`config.mk`:
```
export PLATFORM = ihp-sg13g2
export DESIGN_NAME = ppg_peak_detector
export DESIGN_NICKNAME = d
export VERILOG_FILES = /design/src/rtl/ppg_peak_detector.sv
export SDC_FILE = /design/constraint.sdc
export NUM_CORES = 1
export LEC_CHECK = 0
export BUFFER_PORTS_ARGS = -buffer_cell sg13g2_buf_2
export CORE_UTILIZATION = 35
export DETAILED_ROUTE_END_ITERATION = 8
export PLACE_DENSITY = 0.64
export SLEW_MARGIN = 30
export SYNTH_ARGS = -nofsm -noshare
export SYNTH_HDL_FRONTEND = slang
export SYNTH_SLANG_ARGS = --single-unit
```
`constraint.sdc`:
```
create_clock -name clk -period 2.6 [get_ports clk]
set_clock_uncertainty 0.05 [all_clocks]
set_input_delay 0.52 -clock clk [delete_from_list [all_inputs] [get_ports clk]]
set_output_delay 0.52 -clock clk [all_outputs]
set_load 0.005 [all_outputs]
```
`src/rtl/ppg_peak_detector.sv`:
```
// PPG pulse-peak detector: hysteresis peak finder, refractory window, inter-beat interval, timeout.
// Define PEAK_AVG_EN to report the mean of the last four intervals instead of the raw interval.
module ppg_peak_detector #(
    parameter int DATA_W  = 20,
    parameter int CNT_W   = 16,
    parameter int HYST    = 256,
    parameter int MIN_IBI = 50,
    parameter int MAX_IBI = 2000
) (
    input  logic              clk,
    input  logic              rst_n,
    input  logic              sample_valid,
    input  logic [DATA_W-1:0] sample_in,
    output logic              beat_pulse,
    output logic              ibi_valid,
    output logic [CNT_W-1:0]  ibi,
    output logic [DATA_W-1:0] peak_value,
    output logic              timeout
);

    typedef enum logic {
        SEEK_MIN = 1'b0,
        RISING   = 1'b1
    } state_t;

    localparam logic [DATA_W:0]  HYST_X = (DATA_W+1)'(HYST);
    localparam logic [CNT_W-1:0] MIN_C  = CNT_W'(MIN_IBI);
    localparam logic [CNT_W-1:0] MAX_C  = CNT_W'(MAX_IBI);

    state_t              r_state;
    state_t              w_state_next;
    logic [DATA_W-1:0]   r_min;
    logic [DATA_W-1:0]   w_min_next;
    logic [DATA_W-1:0]   r_max;
    logic [DATA_W-1:0]   w_max_next;
    logic [CNT_W-1:0]    r_cnt;
    logic                r_have_ref;
    logic                r_to_done;
    logic                r_beat;
    logic                r_ibi_valid;
    logic                r_timeout;
    logic [CNT_W-1:0]    r_ibi;
    logic [DATA_W-1:0]   r_peak;

    logic                w_arm;
    logic                w_fall;
    logic [CNT_W-1:0]    w_cnt_next;
    logic                w_peak;
    logic                w_accept;
    logic                w_interval_ok;
    logic                w_timeout;

    // One extra bit keeps min+HYST and s+HYST from wrapping.
    assign w_arm  = {1'b0, sample_in} >= ({1'b0, r_min} + HYST_X);
    assign w_fall = {1'b0, r_max} >= ({1'b0, sample_in} + HYST_X);

    assign w_cnt_next    = (r_cnt >= MAX_C) ? MAX_C : r_cnt + 1'b1;
    assign w_peak        = sample_valid && (r_state == RISING) && w_fall;
    assign w_accept      = w_peak && !(r_have_ref && (w_cnt_next < MIN_C));
    assign w_interval_ok = r_have_ref && (w_cnt_next < MAX_C);
    assign w_timeout     = sample_valid && !w_accept && (w_cnt_next == MAX_C) && !r_to_done;

    // NOTE: every output of this block gets a default first, so no path leaves a latch behind.
    always_comb begin
        w_state_next = r_state;
        w_min_next   = r_min;
        w_max_next   = r_max;
        if (sample_valid) begin
            case (r_state)
                SEEK_MIN: begin
                    if (sample_in < r_min) w_min_next = sample_in;
                    if (w_arm) begin
                        w_state_next = RISING;
                        w_max_next   = sample_in;
                    end
                end
                RISING: begin
                    if (sample_in > r_max) w_max_next = sample_in;
                    if (w_fall) begin
                        w_state_next = SEEK_MIN;
                        w_min_next   = sample_in;
                    end
                end
                default: w_state_next = SEEK_MIN;
            endcase
        end
    end

    // NOTE: sequential state uses non-blocking assignments so all registers see pre-edge values.
    always_ff @(posedge clk or negedge rst_n) begin
        if (!rst_n) begin
            r_state <= SEEK_MIN;
            r_min   <= '1;
            r_max   <= '0;
        end else begin
            r_state <= w_state_next;
            r_min   <= w_min_next;
            r_max   <= w_max_next;
        end
    end

`ifdef PEAK_AVG_EN
    logic [CNT_W-1:0] r_hist [3];
    logic [1:0]       r_hist_cnt;
    logic [CNT_W+1:0] w_sum;

    // Window is the new interval plus the three most recent stored ones.
    assign w_sum = (CNT_W+2)'(w_cnt_next) + (CNT_W+2)'(r_hist[0])
                 + (CNT_W+2)'(r_hist[1]) + (CNT_W+2)'(r_hist[2]);

    // NOTE: the history is reset explicitly; stale entries would otherwise leak into the first mean.
    always_ff @(posedge clk or negedge rst_n) begin
        if (!rst_n) begin
            r_hist[0]  <= '0;
            r_hist[1]  <= '0;
            r_hist[2]  <= '0;
            r_hist_cnt <= '0;
        end else if (w_timeout) begin
            r_hist[0]  <= '0;
            r_hist[1]  <= '0;
            r_hist[2]  <= '0;
            r_hist_cnt <= '0;
        end else if (w_accept && w_interval_ok) begin
            r_hist[0] <= w_cnt_next;
            r_hist[1] <= r_hist[0];
            r_hist[2] <= r_hist[1];
            if (r_hist_cnt != 2'd3) r_hist_cnt <= r_hist_cnt + 1'b1;
        end
    end
`endif

    always_ff @(posedge clk or negedge rst_n) begin
        if (!rst_n) begin
            r_cnt       <= '0;
            r_have_ref  <= 1'b0;
            r_to_done   <= 1'b0;
            r_beat      <= 1'b0;
            r_ibi_valid <= 1'b0;
            r_timeout   <= 1'b0;
            r_ibi       <= '0;
            r_peak      <= '0;
        end else begin
            r_beat      <= 1'b0;
            r_ibi_valid <= 1'b0;
            r_timeout   <= 1'b0;
            if (sample_valid) begin
                r_cnt <= w_accept ? '0 : w_cnt_next;
                if (w_accept) begin
                    r_beat     <= 1'b1;
                    r_peak     <= r_max;
                    r_have_ref <= 1'b1;
                    r_to_done  <= 1'b0;
                    if (w_interval_ok) begin
`ifdef PEAK_AVG_EN
                        if (r_hist_cnt == 2'd3) begin
                            r_ibi       <= w_sum[CNT_W+1:2];
                            r_ibi_valid <= 1'b1;
                        end
`else
                        r_ibi       <= w_cnt_next;
                        r_ibi_valid <= 1'b1;
`endif
                    end
                end
                if (w_timeout) begin
                    r_timeout  <= 1'b1;
                    r_have_ref <= 1'b0;
                    r_to_done  <= 1'b1;
                end
            end
        end
    end

    assign beat_pulse = r_beat;
    assign ibi_valid  = r_ibi_valid;
    assign ibi        = r_ibi;
    assign peak_value = r_peak;
    assign timeout    = r_timeout;

endmodule
```
Word-level counts from Yosys, hierarchy flattened
Index checks and enable logic that the tools add are counted. W data, S select, Z words.

Output and inout port bits: 39. Flip-flop bits (word level): 98. Bits of input ports: 23. Logic and storage cells: 66.

$lt $le $gt $ge: 7. Bitwise operators: 1. Multiplexer cells: 22. Reductions and logical operators: 17. Add/subtract/negate cells: 3. Eq/ne operators: 5.

Operators with widths (number): $mux W20 (4); $pmux W20 S2 (2); $add A20 B9 Y21 const B (2); $ge A20 B21 Y1 (2); $mux W16 (2); $gt A20 B20 Y1 (1); $lt A20 B20 Y1 (1); $add A16 B1 Y16 const B (1); $eq A16 B11 Y1 const B (1); $ge A16 B11 Y1 const B (1); $lt A16 B11 Y1 const B (1); $lt A16 B6 Y1 const B (1); $mux W1 (13); $reduce_and A3 Y1 (3); $logic_and A1 B1 Y1 (8); $ne A2 B1 Y1 const B (2); $ne A2 B2 Y1 const B (2); $reduce_and A2 Y1 (2); $logic_not A1 Y1 (3); $pmux W1 S2 (1); $reduce_bool A2 Y1 (1); $not A1 Y1 (1).

Depth between registers and ports, before layout
Gate-level depths: netlist (run 1).

Depth in word-level cells: 12. Mapped depth: 15. Depth with buffers taken out: 10.

Worst setup path after synthesis (run 1)
OpenSTA, ideal clock, no wires.

Path type: in2reg. Start: in sample_in[8]. End: reg r_ibi[2], in the netlist ibi[2]. Buffers on the path: 5. Data required time: 2.428 ns. Setup time: 0.122 ns. Data arrival time: 2.009 ns. Setup slack: 0.419 ns. Stages: 14. Path through: buf_2 -> and3_2 -> buf_2 -> nand4_1 -> a221oi_1 -> a21o_1 -> a21oi_1 -> nor2_1 -> buf_4 -> inv_4 -> nand3b_1 -> buf_1 -> buf_4 -> mux2_1.

Word-level cells in the longest chain between the ends: 5.

RTL lines: start: declaration (line 13) `input logic [DATA_W-1:0] sample_in,`; $add A20 B9 Y21 (line 55) `assign w_fall = {1'b0, r_max} >= ({1'b0, sample_in} + HYST_X);`; $ge A20 B21 Y1 (line 55); $logic_and A1 B1 Y1 (line 58) `assign w_peak = sample_valid && (r_state == RISING) && w_fall;`; $logic_and A1 B1 Y1 (line 59) `assign w_accept = w_peak && !(r_have_ref && (w_cnt_next < MIN_C));`; $reduce_and A3 Y1 (no line); end signal: assignment (line 160) `r_ibi <= w_cnt_next;`; end: declaration (line 42) `logic [CNT_W-1:0] r_ibi;`.

Every way passes these cells. A chain may end at the register's enable or synchronous reset.

Final worst setup path (run 1)
Start: reg r_min[11]. End: reg r_max[10].

Word-level cells in the longest chain between the ends: 4.

RTL lines: start: declaration (line 32) `logic [DATA_W-1:0] r_min;`; start signal: assignment (line 97) `r_min <= w_min_next;`; $add A20 B9 Y21 (line 54) `assign w_arm = {1'b0, sample_in} >= ({1'b0, r_min} + HYST_X);`; $ge A20 B21 Y1 (line 54); $ne A2 B2 Y1 (no line); $reduce_and A3 Y1 (no line); end signal: assignment (line 98) `r_max <= w_max_next;`; end: declaration (line 34) `logic [DATA_W-1:0] r_max;`.

Every way passes these cells.

==> results of run 1 <==
worst paths after layout:
path	start	to	cells after the start
max reg2reg	r_min[11]$_DFFE_PN1P_	r_max[10]$_DFFE_PN0P_	11
min	peak_value[13]$_DFFE_PN0P_	peak_value[13]$_DFFE_PN0P_	2
min in group asynchronous	rst_n	r_min[10]$_DFFE_PN1P_	1
max in group asynchronous	rst_n	r_min[19]$_DFFE_PN1P_	3
max	r_min[11]$_DFFE_PN1P_	r_max[10]$_DFFE_PN0P_	11
min reg2reg	peak_value[13]$_DFFE_PN0P_	peak_value[13]$_DFFE_PN0P_	2
registers in the layout, summed over array words and instances, names as in the netlist, 11 cells and up:
register and flops:
ibi 11, peak_value 20, r_cnt 11, r_max 20, r_min 20
logic make-up after synthesis:
| group | count (synthesis) |
|---|---|
| and+or+nand+nor | 257 |
| xor gates and xnor gates | 16 |
| DFF | 88 |
| AOI/OAI and AO/OA | 159 |
| muxes | 67 |
| other | 1 |
| buffers and inverters | 107 |
through the flow:
stage	hold WS [ps]	utilization, %	setup slack [ps]	std cells
floorplan	220.2	-	418.6	699
global placement	231.7	37.49	146.7	757
detailed placement	232.1	37.49	97.67	757
CTS	235.1	40.19	333.2	782
global route	258.9	40.19	141.9	782
finish	235.1	40.19	315.2	782
worst max-delay path, delay by kind of cell, from the launching register on:
kind	cells	cell delay (ps)
multiplexers	1	160
flip-flops	1	230
AND/OR/NAND/NOR	7	1280
buffers and inverters	2	250
AO/OA/AOI/OAI	1	200
cells in the mapped netlist, types with 5 or more instances:
library cell,number
a21oi_1,51
mux2_1,67
or4_1,5
a22oi_1,15
xnor2_1,12
or2_1,9
inv_1,42
buf_1,41
nand3b_1,7
nor2_1,52
buf_4,6
o21ai_1,62
buf_2,13
nor4_1,10
dfrbpq_1,88
and2_1,15
a21o_1,16
nand2b_1,27
nand4_1,13
and4_1,5
nor2b_1,24
nand3_1,24
nand2_1,43
nor3_1,16
a221oi_1,14
final cells by class:
cell class              count  area (µm²)  share of cell area, %
inverters                  43       239.5                  2.027
tie cells                   5       36.29                 0.3072
flip-flops and latches     88        4311                  36.49
clock inverters             8       43.55                 0.3686
clock buffers              17       749.3                  6.343
multi-input cells         499        5385                  45.58
repair buffers            122        1049                  8.877
routing by layer:
metal,global-route usage (%),part of all wire [%]
Metal2,15.96,51
Metal3,10.98,47
Metal4,0,2.0
Metal5,0,0
power groups by stage:
stage	clock network, mW	registers, mW	logic (mW)
after global placement	0	3.06	2.26
after CTS	1.39	3.06	2.29
final	1.37	3.05	2.27
after detailed placement	0	3.07	2.28
after floorplan	0	2.88	1.83
after global routing	1.45	3.12	2.52
==> metrics.md, run 1 <==
| Metric | Value |
|---|---|
| Die Y-Extent | `208.5 µm` |
| Final ANT Viol Nets | `0` |
| P per Cell Area | `566.0 nW/µm²` |
| Area grow syn2layout | `12.09%` |
| Routed length on Metal2 | `10690 µm` |
| Violated checks | `max-fanout violations` |
| Drt pass-1 iters | `5` |
| Clock Latency Late Sink | `300 ps` |
| Die W | `208.5 µm` |
| Clk root buf | `buf_8` |
| Row Count | `45` |
| Max VDD drop | `5287 µV` |
| First-pass GRT wire length | `33180 µm` |
| Total of max-cap violations | `0` |
| Pins Over Slew Limit | `0` |
| Crit path time final | `2285 ps` |
| Leakage | `1165 nW` |
| IO buf count | `56` |
| Metal4 Wirelength | `428 µm` |
| Post-synthesis compound-gate area fraction | `15.26%` |
| TritonCTS clock tree | `done` |
| Switch share | `28.35%` |
| Cts repair resizes | `0` |
| Boundary Pins | `62` |
| HPWL Detailed | `16500 µm` |
| Multiplexer share of the synthesized area | `11.53%` |
| Mapped cell area | `10540 µm²` |
| FILL cells | `1830` |
| Synth cell types | `35` |
| Post-synthesis sequential area ratio | `40.90%` |
| Relative slew slack | `88.51%` |
| Clock power share | `20.5%` |
| Critical path cell sequence | `nor4_2 > nand3_1 > nand2b_1 > nand4_1 > nand3_1 > nor4_2 > nor3_1 > o21ai_1 > buf_8 > buf_8 > mux2_1` |
| Critical Path RT | `2730 ps` |
| Routed vias/inst | `6.418` |
| Wire length per cell | `26.71 µm` |
| Worst EP arrival | `2410 ps` |
| Maximum clock frequency | `437.7 MHz` |
| Gpl congestion | `0.4841` |
| Worst R2R Setup Slack | `320 ps` |
| YS warnings | `1` |
| Setup CP Type | `reg2reg` |
| CP startpoint kind | `flip-flop` |
| Pins over their fanout limit | `1` |
| Total power | `6.686 mW` |
| RSZ-0062 raised after global routing | `false` |
| Synth Flop Type | `dfrbpq_1` |
| H-tree depth reported by CTS | `4` |
| Total track usage | `6.619%` |
| Tapcells | `0` |
| Fin nets | `799` |
| Final period utilization | `87.88%` |
| Routed wire length | `20890 µm` |
| Initial Util | `35.86%` |
| Synth top area share | `40.90%` |
| Placed Area | `11020 µm²` |
| Initial antenna violation count | `0` |
| Most common cell after layout, fill and taps aside | `dfrbpq_1` |
| Int Power | `4.789 mW` |
| Layout cell share with drive strength beyond 1 | `11.00%` |
| Total die area | `43490 µm²` |
| Wire length on Metal3 | `9764 µm` |
| Vias | `5019` |
| Synth area leaders | `dfrbpq_1 (41%), mux2_1 (12%), o21ai_1 (5.3%)` |
| Setup violators final | `0` |
| Post-CTS Hold Buffers | `0` |
| Vias in the first global route | `5125` |
| Final instance area | `11810 µm²` |
| Flop pwr share | `45.6%` |
| Slowest cell delay on critical path | `250 ps` |
| Crit. End Element | `flip-flop` |
| CTS clk-pin slew, worst paths | `30 ps` |
| Slew @ Worst Pin | `288.0 ps` |
| Post-synthesis xor/xnor area fraction | `2.204%` |
| Crit-path max FO | `8` |
| DRT iter0 DRCs | `255` |
| Post-synthesis simple-gate area fraction | `22.09%` |
| Mean post-synth cell area | `15.17 µm²` |
| Clock Sink Count | `88` |
| Crit path max-delay cell type | `nand3_1` |
| Diode count | `0` |
| DRC | `0` |
| Sw Pwr | `1.896 mW` |
| Min-delay worst type | `reg2reg` |
| Largest net degree at the start of global routing | `17` |
| Global route total overflow | `0` |
| Setup total negative slack | `0 ps` |
| Syn Inst Count | `695` |
| #FFs+latches synth | `88` |
| CTS buffer count | `17` |
| Highest-count cells in the layout ignoring fill and taps | `dfrbpq_1 (88), mux2_1 (67), o21ai_1 (62)` |
| Combinational power share | `33.9%` |
| Combinational family with the most area after synthesis | `simple AND/OR/NAND/NOR gates` |
| CTS max path bufs | `2` |
| Endpoints failing hold | `0` |
| Core Box Area | `29390 µm²` |
| Leading area contributor after synthesis | `dfrbpq_1` |
| Post CTS Setup Buffer Count | `0` |
| Status | `finished with violations` |
Power figures use the tool's default switching activity.
==> run 2: changes to the inputs <==
--- a/config.mk
+++ b/config.mk
@@ -6,9 +6,9 @@
 export NUM_CORES = 1
 export LEC_CHECK = 0
 export BUFFER_PORTS_ARGS = -buffer_cell sg13g2_buf_2
-export CORE_UTILIZATION = 35
+export CORE_UTILIZATION = 55
 export DETAILED_ROUTE_END_ITERATION = 8
-export PLACE_DENSITY = 0.64
+export PLACE_DENSITY = 0.89
 export SLEW_MARGIN = 30
 export SYNTH_ARGS = -nofsm -noshare
 export SYNTH_HDL_FRONTEND = slang
==> metrics.md, run 2 (same netlist as run 1, synthesis figures left out) <==
| Metric | Value |
|---|---|
| Slowest cell delay on critical path | `260 ps` |
| CP startpoint kind | `flip-flop` |
| Clock power share | `13.5%` |
| Slew @ Worst Pin | `316.5 ps` |
| Max VDD drop | `8619 µV` |
| CTS max path bufs | `2` |
| DRC | `0` |
| Layout cell share with drive strength beyond 1 | `11.20%` |
| Crit path max-delay cell type | `dfrbpq_1` |
| Routed wire length | `20770 µm` |
| Vias | `5361` |
| TritonCTS clock tree | `done` |
| Cts repair resizes | `0` |
| Maximum clock frequency | `429.9 MHz` |
| Placed cells | `752` |
| Combinational power share | `36.8%` |
| DRT iter0 DRCs | `470` |
| Die Y-Extent | `173.4 µm` |
| Tapcells | `0` |
| Reg2Reg Launch Point | `r_min[13]$_DFFE_PN1P_` |
| Clk root buf | `buf_4` |
| Final period utilization | `89.46%` |
| CTS clk-pin slew, worst paths | `40 ps` |
| Total die area | `30080 µm²` |
| HPWL Detailed | `16310 µm` |
| Total power | `6.135 mW` |
| Final ANT Viol Nets | `0` |
| Area grow syn2layout | `7.953%` |
| Critical Path RT | `2770 ps` |
| Die W | `173.4 µm` |
| Pins Over Slew Limit | `0` |
| Violated checks | `max-fanout violations` |
| P per Cell Area | `539.2 nW/µm²` |
| Post-CTS Hold Buffers | `0` |
| CTS buffer count | `17` |
| Endpoints failing hold | `0` |
| Crit path from | `r_min[13]$_DFFE_PN1P_` |
| Initial antenna violation count | `0` |
| Largest net degree at the start of global routing | `17` |
| FILL cells | `997` |
| Hold path start | `peak_value[12]$_DFFE_PN0P_` |
| Routed vias/inst | `6.900` |
| Int Power | `4.298 mW` |
| Flop pwr share | `49.7%` |
| RSZ-0062 raised after global routing | `false` |
| Most common cell after layout, fill and taps aside | `dfrbpq_1` |
| Wire length per cell | `26.73 µm` |
| Setup violators final | `0` |
| H-tree depth reported by CTS | `4` |
| Sw Pwr | `1.836 mW` |
| Crit path time final | `2326 ps` |
| Initial Util | `56.22%` |
| Setup CP Type | `reg2reg` |
| Min-delay worst type | `reg2reg` |
| Post CTS Setup Buffer Count | `0` |
| Diode count | `0` |
| Total track usage | `9.254%` |
| Core Box Area | `18750 µm²` |
| Gpl congestion | `0.5186` |
| Row Count | `36` |
| Status | `finished with violations` |
| Setup total negative slack | `0 ps` |
| Highest-count cells in the layout ignoring fill and taps | `dfrbpq_1 (88), mux2_1 (67), buf_2 (63)` |
| Clock Sink Count | `88` |
| Global route total overflow | `0` |
| Leakage | `523.6 nW` |
| Worst path top cell family by delay | `simple AND/OR/NAND/NOR gates` |
| Worst EP arrival | `2490 ps` |
| Vias in the first global route | `5179` |
| First-pass GRT wire length | `33160 µm` |
| Drt pass-1 iters | `6` |
| Crit. End Element | `flip-flop` |
| Total of max-cap violations | `0` |
| Switch share | `29.93%` |
| Final Non-Filler Cells | `777` |
| Pins over their fanout limit | `1` |
| Critical path cell sequence | `nor4_2 > nand3_1 > nand2b_1 > nand4_1 > nand3_1 > nor4_2 > nor3_1 > o21ai_1 > buf_2 > mux2_1` |
| IO buf count | `56` |
| Crit-path max FO | `8` |
| Boundary Pins | `62` |
| Fin nets | `794` |
| WP buf/inv | `1` |
| Relative slew slack | `87.38%` |
| Clock Latency Late Sink | `340 ps` |
==> run 2: cell types whose count changed in the layout (fill, tap and decap cells not counted), sizes merged <==
cell  change
buf       -5
==> run 2: worst reg2reg max path, stage by stage (launching register included) <==
cell	delay, ps
dfrbpq_1	260
nor4_2	220
nand3_1	240
nand2b_1	260
nand4_1	110
nand3_1	160
nor4_2	170
nor3_1	110
o21ai_1	230
buf_2	220
mux2_1	190
==> run 2: layer usage <==
metal	track usage, %	vias up	routed length (µm)
Metal3	13.25	259	8609
Metal4	0.2986	3	1186
Metal5	0	-	15
Metal1	-	2633	-
Metal2	24.88	2466	10960
==> run 2: area by class of cell <==
class | count | area [µm²] | area share, %
Inverter | 43 | 239.5 | 2.105
Tie cell | 5 | 36.29 | 0.3189
Clock buffer | 17 | 391.9 | 3.444
Multi-Input combinational cell | 499 | 5385 | 47.33
Clock inverter | 8 | 43.55 | 0.3827
Timing Repair Buffer | 117 | 970.7 | 8.531
Sequential cell | 88 | 4311 | 37.89
==> run 2: stage by stage <==
| stage | worst slack, ps | hold slack [ps] | cell area [µm²] | utilization [%] |
|---|---|---|---|---|
| 2_1_floorplan | 418.6 | 220.2 | 10570 | - |
| 3_3_place_gp | 112.8 | 226.3 | 10940 | 58.37 |
| 3_5_place_dp | -29.62 | 226.2 | 10940 | 58.37 |
| 4_1_cts | 306.3 | 235.9 | 11380 | 60.69 |
| 5_1_grt | 122.4 | 255.0 | 11380 | 60.69 |
| 6_report | 273.9 | 232.6 | 11380 | 60.69 |
==> run 2: power by group through the flow <==
stage	Clock [mW]	Combinational, mW	Sequential, mW
after floorplan	0	1.83	2.88
after global placement	0	2.14	3.03
after detailed placement	0	2.23	3.06
after CTS	0.842	2.25	3.05
after global routing	0.901	2.48	3.11
final	0.828	2.26	3.05
==> run 2: path summary, 6_finish.rpt <==
kind	to	cells past startpoint	slack, ps
worst max register to register	r_max[9]$_DFFE_PN0P_	10	270
max in group asynchronous	peak_value[7]$_DFFE_PN0P_	4	1430
min in group asynchronous	peak_value[17]$_DFFE_PN0P_	1	380
worst min register to register	peak_value[12]$_DFFE_PN0P_	2	230
worst max-delay path	r_max[9]$_DFFE_PN0P_	10	270
worst min-delay path	peak_value[12]$_DFFE_PN0P_	2	230
==> run 3: changes to the inputs <==
--- a/config.mk
+++ b/config.mk
@@ -6,6 +6,7 @@
 export NUM_CORES = 1
 export LEC_CHECK = 0
 export BUFFER_PORTS_ARGS = -buffer_cell sg13g2_buf_2
+export CORE_ASPECT_RATIO = 0.7
 export CORE_UTILIZATION = 55
 export DETAILED_ROUTE_END_ITERATION = 8
 export PLACE_DENSITY = 0.89
==> metrics.md, run 3 (same netlist as run 1, synthesis figures left out) <==
| Metric | Value |
|---|---|
| Wire length per cell | `27.24 µm` |
| Placed Area | `10950 µm²` |
| Int Power | `4.761 mW` |
| Pins Over Slew Limit | `0` |
| Tapcells | `0` |
| Total track usage | `9.565%` |
| Leakage | `520.6 nW` |
| Crit-path max FO | `8` |
| Global route total overflow | `0` |
| DRC | `0` |
| Die W | `200.5 µm` |
| Setup total negative slack | `0 ps` |
| Combinational power share | `33.8%` |
| First-pass GRT wire length | `34050 µm` |
| HPWL Detailed | `16370 µm` |
| Setup violators final | `0` |
| Max VDD drop | `8488 µV` |
| Pins over their fanout limit | `1` |
| Place WS | `88.72 ps` |
| Clk root buf | `buf_8` |
| Die Y-Extent | `150.8 µm` |
| Initial Util | `56.29%` |
| Drt pass-1 iters | `4` |
| Endpoints failing hold | `0` |
| Routed length on Metal2 | `10340 µm` |
| Crit path time final | `2396 ps` |
| CTS clk-pin slew, worst paths | `30 ps` |
| Final instance area | `11740 µm²` |
| Critical Path RT | `2730 ps` |
| RSZ-0062 raised after global routing | `false` |
| Setup CP Type | `reg2reg` |
| Clock power share | `20.3%` |
| Wire length on Metal3 | `9767 µm` |
| Sw Pwr | `1.941 mW` |
| Worst EP arrival | `2520 ps` |
| TritonCTS clock tree | `done` |
| Final WS setup | `204.4 ps` |
| Row Count | `30` |
| Final ANT Viol Nets | `0` |
| Violated checks | `max-fanout violations` |
| Total of max-cap violations | `0` |
| Core Box Area | `18720 µm²` |
| Initial antenna violation count | `0` |
| Relative slew slack | `87.19%` |
| Flop pwr share | `45.9%` |
| Routed wire length | `21170 µm` |
| Slew @ Worst Pin | `321.2 ps` |
| Gpl congestion | `0.5140` |
| Cts repair resizes | `0` |
| Routed vias/inst | `6.883` |
| Most common cell after layout, fill and taps aside | `dfrbpq_1` |
| Diode count | `0` |
| Total die area | `30230 µm²` |
| Final Util | `62.72%` |
| CTS buffer count | `17` |
| FILL cells | `912` |
| Clock Latency Late Sink | `300 ps` |
| CP startpoint kind | `flip-flop` |
| Vias in the first global route | `5378` |
| CTS max path bufs | `2` |
| Status | `finished with violations` |
| Clock Sink Count | `88` |
| Highest-count cells in the layout ignoring fill and taps | `dfrbpq_1 (88), mux2_1 (67), o21ai_1 (62)` |
| Maximum clock frequency | `417.4 MHz` |
| Fin nets | `794` |
| Final period utilization | `92.14%` |
| Crit. End Element | `flip-flop` |
| Post CTS Setup Buffer Count | `0` |
| Min-delay worst type | `reg2reg` |
| IO buf count | `56` |
| P per Cell Area | `570.7 nW/µm²` |
| H-tree depth reported by CTS | `4` |
| Area grow syn2layout | `11.43%` |
| DRT iter0 DRCs | `394` |
| Highest routed layer | `Metal5` |
| Metal4 Wirelength | `1056 µm` |
| Post-CTS Hold Buffers | `0` |
| Largest net degree at the start of global routing | `17` |
| Vias | `5348` |
| Layout cell share with drive strength beyond 1 | `11.07%` |
| Switch share | `28.96%` |
| Boundary Pins | `62` |
-- run 3: cell types whose count changed in the layout (fill, tap and decap cells not counted) --
cell,change
buf_1,+1
buf_16,+16
buf_2,-3
buf_4,+1
buf_8,-15
-- run 3: power by group through the flow --
stage / clock (mW) / sequential (mW) / combinational [mW]
after floorplan: 0 / 2.88 / 1.83
after global placement: 0 / 3.05 / 2.12
after detailed placement: 0 / 3.08 / 2.22
after CTS: 1.38 / 3.07 / 2.24
after global routing: 1.43 / 3.14 / 2.47
final: 1.36 / 3.08 / 2.26
-- run 3: per-stage QoR --
step                total power [mW]  hold slack (ps)  cells
detailed placement             5.294            233.8    752
floorplan                      4.713            220.2    699
global placement               5.163            221.2    752
CTS                            6.687            242.4    777
finish                         6.703            238.3    777
global route                   7.048            260.8    777
-- run 3: path summary, 6_finish.rpt --
kind | startpoint | endpoint | slack (ps) | cells past startpoint
setup / recovery | r_min[11]$_DFFE_PN1P_ | r_max[14]$_DFFE_PN0P_ | 200 | 10
hold / removal | peak_value[7]$_DFFE_PN0P_ | peak_value[7]$_DFFE_PN0P_ | 240 | 2
setup reg to reg | r_min[11]$_DFFE_PN1P_ | r_max[14]$_DFFE_PN0P_ | 200 | 10
hold reg to reg | peak_value[7]$_DFFE_PN0P_ | peak_value[7]$_DFFE_PN0P_ | 240 | 2
max in group asynchronous | rst_n | ibi_valid$_DFF_PN0_ | 1370 | 4
min in group asynchronous | rst_n | peak_value[16]$_DFFE_PN0P_ | 400 | 1
-- run 3: area by class of cell --
| cell class | instances | area [µm²] | share of cell area, % |
|---|---|---|---|
| clock inverter | 8 | 43.55 | 0.3708 |
| sequential | 88 | 4311 | 36.71 |
| timing repair buffer | 117 | 979.8 | 8.342 |
| clock buffer | 17 | 749.3 | 6.380 |
| inverter | 43 | 239.5 | 2.039 |
| tie | 5 | 36.29 | 0.3090 |
| multi-input combinational | 499 | 5385 | 45.85 |
-- run 3: critical path, stage by stage, from the launching register on --
cell	delay, ps
dfrbpq_1	270
nor4_2	230
nand3_1	240
nand2b_1	260
nand4_1	100
nand3_1	160
nor4_2	170
nor3_1	110
o21ai_1	180
buf_1	290
mux2_1	220
-- run 3: layer usage --
| metal | track usage [%] | up-vias |
|---|---|---|
| Metal2 | 23.33 | 2476 |
| Metal5 | 0 | - |
| Metal4 | 0.2118 | 2 |
| Metal3 | 15.60 | 240 |
| Metal1 | - | 2630 |
